--- src/rtl/dual_slope_seq.sv ---
// -----------------------------------------------------------------------------
// dual_slope_seq
//   Conversion sequencer for the dual-slope analog front-end. A conversion
//   runs WAIT_REF -> DISCHARGE -> AUTOZERO -> INTEGRATE -> DEINT -> RESULT.
//   The de-integrate cycle count is the result, published with its polarity
//   and an overrange flag. Between conversions the range may step up or down.
//
// Ports
//   clk_i, rst_i        clock, synchronous active-low reset
//   start_i             one-cycle conversion request (ignored while busy)
//   cont_i              back-to-back conversions while high
//   abort_i             level; discharge the integrator and return to IDLE
//   autorange_en_i      enable range stepping after each result
//   range_man_i         manual range, loaded when autorange_en_i=0
//   comp_i              comparator (async), 1 means Vint >= 0
//   sat_hi_i, sat_lo_i  integrator saturation flags (async)
//   ref_ok_i            reference settled (async)
//   afe_sel_o           00 AZ, 01 VIN, 10 +VREF, 11 -VREF
//   range_sel_o         current range code
//   afe_reset_o         integrator discharge switch
//   ref_sign_o          0 +VREF, 1 -VREF
//   busy_o              high outside IDLE
//   result_o            last de-integrate count
//   polarity_o          1 means the last input was negative
//   overrange_o         last conversion overranged
//   result_valid_o      one-cycle pulse when result_o updates
//   state_o             encoded FSM state
// -----------------------------------------------------------------------------
module dual_slope_seq #(
    parameter int RST_CYCLES = 8,
    parameter int AZ_CYCLES  = 1000,
    parameter int INT_CYCLES = 1000,
    parameter int DEINT_MAX  = 2047,
    parameter int CNT_W      = 12,
    parameter int RANGE_MAX  = 5,
    parameter int HI_TH      = 1900,
    parameter int LO_TH      = 180
) (
    input  logic             clk_i,
    input  logic             rst_i,
    input  logic             start_i,
    input  logic             cont_i,
    input  logic             abort_i,
    input  logic             autorange_en_i,
    input  logic [2:0]       range_man_i,
    input  logic             comp_i,
    input  logic             sat_hi_i,
    input  logic             sat_lo_i,
    input  logic             ref_ok_i,
    output logic [1:0]       afe_sel_o,
    output logic [2:0]       range_sel_o,
    output logic             afe_reset_o,
    output logic             ref_sign_o,
    output logic             busy_o,
    output logic [CNT_W-1:0] result_o,
    output logic             polarity_o,
    output logic             overrange_o,
    output logic             result_valid_o,
    output logic [2:0]       state_o
);

    typedef enum logic [2:0] {
        IDLE      = 3'd0,
        WAIT_REF  = 3'd1,
        DISCHARGE = 3'd2,
        AUTOZERO  = 3'd3,
        INTEGRATE = 3'd4,
        DEINT     = 3'd5,
        RESULT    = 3'd6
    } state_t;

    localparam logic [CNT_W-1:0] RST_LAST = CNT_W'(RST_CYCLES - 1);
    localparam logic [CNT_W-1:0] AZ_LAST  = CNT_W'(AZ_CYCLES - 1);
    localparam logic [CNT_W-1:0] INT_LAST = CNT_W'(INT_CYCLES - 1);
    localparam logic [CNT_W-1:0] DMAX     = CNT_W'(DEINT_MAX);
    localparam logic [CNT_W-1:0] HI       = CNT_W'(HI_TH);
    localparam logic [CNT_W-1:0] LO       = CNT_W'(LO_TH);
    localparam logic [2:0]       RMAX     = 3'(RANGE_MAX);

    // ---------------- synchronisers ----------------
    logic [1:0] comp_sync, sat_hi_sync, sat_lo_sync, ref_sync;
    logic       comp_s, sat_s, ref_ok_s;

    always_ff @(posedge clk_i) begin
        if (!rst_i) begin
            comp_sync   <= 2'b00;
            sat_hi_sync <= 2'b00;
            sat_lo_sync <= 2'b00;
            ref_sync    <= 2'b00;
        end else begin
            comp_sync   <= {comp_sync[0], comp_i};
            sat_hi_sync <= {sat_hi_sync[0], sat_hi_i};
            sat_lo_sync <= {sat_lo_sync[0], sat_lo_i};
            ref_sync    <= {ref_sync[0], ref_ok_i};
        end
    end

    assign comp_s   = comp_sync[1];
    assign sat_s    = sat_hi_sync[1] | sat_lo_sync[1];
    assign ref_ok_s = ref_sync[1];

    // ---------------- state ----------------
    state_t           state;
    logic [CNT_W-1:0] cnt;
    logic             cref;       // comp_s at the end of INTEGRATE
    logic             pol;
    logic             abort_lat;  // DISCHARGE was entered through an abort

    // End-of-measurement detection: saturation during INTEGRATE, or the
    // comparator crossing / timeout during DEINT.
    logic             fin;
    logic [CNT_W-1:0] fin_res;
    logic             fin_ovr;
    logic             fin_pol;
    logic             abort_go;
    logic [2:0]       rng_nxt;
    logic [2:0]       man_clamped;

    always_comb begin
        fin     = 1'b0;
        fin_res = '0;
        fin_ovr = 1'b0;
        fin_pol = pol;
        case (state)
            INTEGRATE: begin
                if (sat_s) begin
                    fin     = 1'b1;
                    fin_res = '1;
                    fin_ovr = 1'b1;
                    // Polarity was never latched for this conversion; take
                    // the current comparator so the published sign is fresh.
                    fin_pol = ~comp_s;
                end
            end
            DEINT: begin
                if (cnt == DMAX) begin
                    fin     = 1'b1;
                    fin_res = DMAX;
                    fin_ovr = 1'b1;
                end else if (comp_s != cref) begin
                    fin     = 1'b1;
                    fin_res = cnt;
                end
            end
            default: ;
        endcase
    end

    // An abort already being serviced is not restarted, so a held abort_i
    // still lets DISCHARGE run to completion and reach IDLE.
    assign abort_go = abort_i && (state != IDLE) &&
                      !(state == DISCHARGE && abort_lat);

    always_comb begin
        rng_nxt = range_sel_o;
        if (fin_ovr || fin_res > HI) begin
            if (range_sel_o < RMAX) rng_nxt = range_sel_o + 3'd1;
        end else if (fin_res < LO) begin
            if (range_sel_o != 3'd0) rng_nxt = range_sel_o - 3'd1;
        end
    end

    // Out-of-range manual codes are pinned to the highest legal range.
    assign man_clamped = (range_man_i > RMAX) ? RMAX : range_man_i;

    always_ff @(posedge clk_i) begin
        if (!rst_i) begin
            state          <= IDLE;
            cnt            <= '0;
            cref           <= 1'b0;
            pol            <= 1'b0;
            abort_lat      <= 1'b0;
            afe_sel_o      <= 2'b00;
            afe_reset_o    <= 1'b1;
            ref_sign_o     <= 1'b0;
            range_sel_o    <= RMAX;
            result_o       <= '0;
            polarity_o     <= 1'b0;
            overrange_o    <= 1'b0;
            result_valid_o <= 1'b0;
        end else begin
            result_valid_o <= 1'b0;
            if (abort_go) begin
                state       <= DISCHARGE;
                abort_lat   <= 1'b1;
                cnt         <= '0;
                afe_reset_o <= 1'b1;
                afe_sel_o   <= 2'b00;
            end else begin
                case (state)
                    IDLE: begin
                        afe_reset_o <= 1'b1;
                        afe_sel_o   <= 2'b00;
                        cnt         <= '0;
                        if (start_i || cont_i) begin
                            state <= WAIT_REF;
                            if (!autorange_en_i) range_sel_o <= man_clamped;
                        end
                    end
                    WAIT_REF: begin
                        cnt <= '0;
                        if (ref_ok_s) state <= DISCHARGE;
                    end
                    DISCHARGE: begin
                        afe_reset_o <= 1'b1;
                        afe_sel_o   <= 2'b00;
                        if (cnt == RST_LAST) begin
                            cnt <= '0;
                            if (abort_lat) begin
                                state     <= IDLE;
                                abort_lat <= 1'b0;
                            end else begin
                                state       <= AUTOZERO;
                                afe_reset_o <= 1'b0;
                            end
                        end else begin
                            cnt <= cnt + 1'b1;
                        end
                    end
                    AUTOZERO: begin
                        if (cnt == AZ_LAST) begin
                            cnt       <= '0;
                            state     <= INTEGRATE;
                            afe_sel_o <= 2'b01;
                        end else begin
                            cnt <= cnt + 1'b1;
                        end
                    end
                    INTEGRATE: begin
                        if (cnt == INT_LAST) begin
                            // Reference polarity opposes the integrated charge.
                            cnt        <= '0;
                            state      <= DEINT;
                            cref       <= comp_s;
                            pol        <= ~comp_s;
                            ref_sign_o <= comp_s;
                            afe_sel_o  <= comp_s ? 2'b11 : 2'b10;
                        end else begin
                            cnt <= cnt + 1'b1;
                        end
                    end
                    DEINT: begin
                        // Count includes synchroniser latency; never passes DMAX
                        // because reaching it ends the phase.
                        cnt <= cnt + 1'b1;
                    end
                    RESULT: begin
                        cnt   <= '0;
                        state <= cont_i ? WAIT_REF : IDLE;
                    end
                    default: state <= IDLE;
                endcase

                // Publishing overrides the per-state updates above.
                if (fin) begin
                    state          <= RESULT;
                    cnt            <= '0;
                    result_o       <= fin_res;
                    overrange_o    <= fin_ovr;
                    polarity_o     <= fin_pol;
                    result_valid_o <= 1'b1;
                    afe_sel_o      <= 2'b00;
                    afe_reset_o    <= 1'b1;
                    if (autorange_en_i) range_sel_o <= rng_nxt;
                end
            end
        end
    end

    assign busy_o  = (state != IDLE);
    assign state_o = state;

endmodule
--- config.mk ---
export PLATFORM = ihp-sg13g2
export DESIGN_NAME = dual_slope_seq
export DESIGN_NICKNAME = d
export VERILOG_FILES = /design/src/rtl/dual_slope_seq.sv
export SDC_FILE = /design/constraint.sdc
export NUM_CORES = 1
export LEC_CHECK = 0
export BUFFER_PORTS_ARGS = -buffer_cell sg13g2_buf_2
export CORE_ASPECT_RATIO = 1.75
export CORE_MARGIN = 24
export CORE_UTILIZATION = 58
export DETAILED_ROUTE_END_ITERATION = 10
export PLACE_DENSITY = 0.82
export SYNTH_ARGS = -nofsm -noshare
export SYNTH_HDL_FRONTEND = slang
export SYNTH_SLANG_ARGS = --single-unit
--- constraint.sdc ---
create_clock -name clk_i -period 1.8 [get_ports clk_i]
set_input_delay 0.36 -clock clk_i [delete_from_list [all_inputs] [get_ports clk_i]]
set_output_delay 0.36 -clock clk_i [all_outputs]
set_load 0.05 [all_outputs]
==> metrics.yaml <==
hold_depth: 1
final-hold-violation-count: 0
power_w: 0.00252
numCtsBuffers: 9
cts.repair.resized: 0
antenna_found_initial: 0
start_util: 0.599
drt_iter0_drc: 218
switching_share: 0.265
clock_latency_ns: 0.23
netlist_instances: 322
reg2reg_depth: 7
netlist_area_mm2: 0.00485
die_area_mm2: 0.0198
area_growth_pct: 17.2
pwr-share-clk: 0.162
grt_max_degree: 9
period_minus_slack_ns: 1.62
synth_ff_type: "dfrbpq_1"
wl_mm: 9.43
synth-seq-cells: 47
power_switching_w: 0.000667
diodes: 0
drc_errors: 0
seqPwrFrac: 0.607
postCtsHoldBufs: 0
fin_area_mm2: 0.00569
timing.fmax_mhz: 618
grt_pass1_vias: 2401
drv_fanout: 0
peakVddDrop_mv: 3.41
critical_path_arrival_ns: 1.71
ant_nets: 0
crit_type: "register to register"
slew_headroom: 0.856
routabilityCongestion: 0.502
powerDensity_mw_per_mm2: 442
htreeDepth: 3
cts_tree: "built"
fin_tns_setup_ns: 0
status: "finished, final reports clean"
cts_setup_buffers: 0
die_h_um: 169
crit_fanout: 7
clk_path_buf_depth: 2
worst_pin_slew_ns: 0.362
vias: 2428
io_pins: 39
maxCapViolations: 0
wl_metal3_mm: 3.58
cts-root-buf: "buf_4"
synthDistinctLibCells: 33
yosysSeqAreaShare: 0.475
grt_pass1_wl_mm: 15.1
drt-metal2-wl_mm: 5.28
p_int_w: 0.00185
first_pass_iters: 4
pwr-share-comb: 0.232
fill_cells: 413
post-route-period-util: 0.899
clk_pin_slew_ns: 0.05
holdCritPathClass: "register to register"
seq_area_mm2: 0.00230
p_leak_nw: 171
final_nets: 436
vias_per_cell: 5.75
yosysWarningCount: 1
wl_metal4_um: 575
grt_util_all_layers: 0.0683
die-width_um: 117
multiInputGateArea_mm2: 0.00234
row_count: 31
drive_gt1_frac: 0.130
detail_route.wl_per_cell_um: 22.4
portBuffers: 38
tapCellCount: 0
setup_viol: 0
dp_hpwl_mm: 7.58
drv_slew: 0
syn_area_per_cell_um2: 15.1
start_kind: "register"
fp.coreArea_mm2: 0.00810
cp.required_ns: 1.89
clkSinkCount: 47
rsz0062_at_grt: "false"
clock_skew_ns: 0.00615
placed_area_mm2: 0.00555
end_kind: "register"
grt_overflow: 0
routing by layer:
metal	share of wire	vias to the layer above	GRT usage
Metal5	0	-	0
Metal4	0.061	0	0.00620
Metal3	0.38	79	0.0901
Metal2	0.56	1050	0.191
Metal1	-	1299	-
final timing paths:
| path | start | to | slack, ns |
|---|---|---|---|
| min reg2reg | sat_lo_sync[0]$_SDFF_PN0_ | sat_lo_sync[1]$_SDFF_PN0_ | 0.26 |
| max reg2reg | cnt[7]$_SDFFE_PP0P_ | result_o[5]$_SDFFE_PN0P_ | 0.18 |
| min | sat_lo_sync[0]$_SDFF_PN0_ | sat_lo_sync[1]$_SDFF_PN0_ | 0.26 |
| max | cnt[7]$_SDFFE_PP0P_ | result_o[5]$_SDFFE_PN0P_ | 0.18 |
registers in the layout (all words and copies together) (netlist names):
signal,flops
ref_sync,2
sat_hi_sync,2
result_o,12
comp_sync,2
result_valid_o,1
pol,1
range_sel_o,3
cref,1
afe_sel_o,2
overrange_o,1
cnt,12
polarity_o,1
state_o,3
abort_lat,1
afe_reset_o,1
sat_lo_sync,2
cells in the mapped netlist, types with 3 or more instances:
cell	n	area, um2
nand2_1	22	160
and2_1	20	181
nand2b_1	17	154
nor2_1	32	232
o21ai_1	35	318
buf_1	10	72.6
xnor2_1	7	102
buf_2	4	36.3
dfrbpq_1	47	2300
nor4_1	5	54.4
a21oi_1	39	354
xor2_1	4	58.1
or3_1	3	38.1
nor2b_1	5	45.4
nand4_1	5	54.4
nand3_1	7	63.5
a22oi_1	5	54.2
nor3_1	15	136
inv_1	12	65.3
or2_1	7	63.5
critical path, cell delays in order, from the launching register on:
cell      delay [ns]
dfrbpq_1        0.26
nand3_1         0.20
nor4_2          0.28
a21oi_1         0.23
a21oi_2         0.18
buf_1           0.15
o21ai_1         0.09
a21oi_1         0.10
placed cells by master (no fill, tap or decap), types with 9 or more instances in the layout:
| cell | synthesis | final |
|---|---|---|
| inv_1 | 12 | 13 |
| and2_1 | 20 | 20 |
| nand2b_1 | 17 | 17 |
| nor2_1 | 32 | 32 |
| o21ai_1 | 35 | 35 |
| nor3_1 | 15 | 15 |
| buf_4 | 2 | 9 |
| a21oi_1 | 39 | 39 |
| buf_2 | 4 | 38 |
| tiehi | 1 | 47 |
| nand2_1 | 22 | 22 |
| buf_1 | 10 | 22 |
| dfrbpq_1 | 47 | 47 |
cell families after synthesis:
| logic type | after synthesis | synth area share |
|---|---|---|
| flip-flops | 47 | 0.475 |
| other | 1 | 0.00150 |
| buffers and inverters | 28 | 0.0419 |
| AND/OR/NAND/NOR | 150 | 0.282 |
| XOR/XNOR | 11 | 0.0329 |
| AO/OA/AOI/OAI | 85 | 0.167 |
final cells by class:
type / count / area share
Clock buffer: 9 / 0.0230
Clock inverter: 1 / 0.000957
Inverter: 12 / 0.0115
Multi-Input combinational cell: 246 / 0.411
Sequential cell: 47 / 0.405
Tie cell: 47 / 0.0600
Timing Repair Buffer: 60 / 0.0887
power by group through the flow:
stage	combinational, W	sequential, W	clock, W
CTS	0.000580	0.00152	0.000423
global placement	0.000571	0.00154	0
detailed placement	0.000578	0.00154	0
finish	0.000583	0.00153	0.000406
global route	0.000643	0.00153	0.000462
floorplan	0.000395	0.00158	0
per-stage QoR:
step / std cells / util / setup WS (ns) / hold WS, ns
after global routing: 422 / 0.702 / 0.00696 / 0.260
final: 422 / 0.702 / 0.182 / 0.264
after CTS: 422 / 0.702 / 0.182 / 0.267
after detailed placement: 412 / 0.685 / 0.203 / 0.255
after global placement: 412 / 0.685 / 0.248 / 0.251
after floorplan: 368 / - / 0.151 / 0.249
Note: power is estimated with default switching activity, not from simulation.
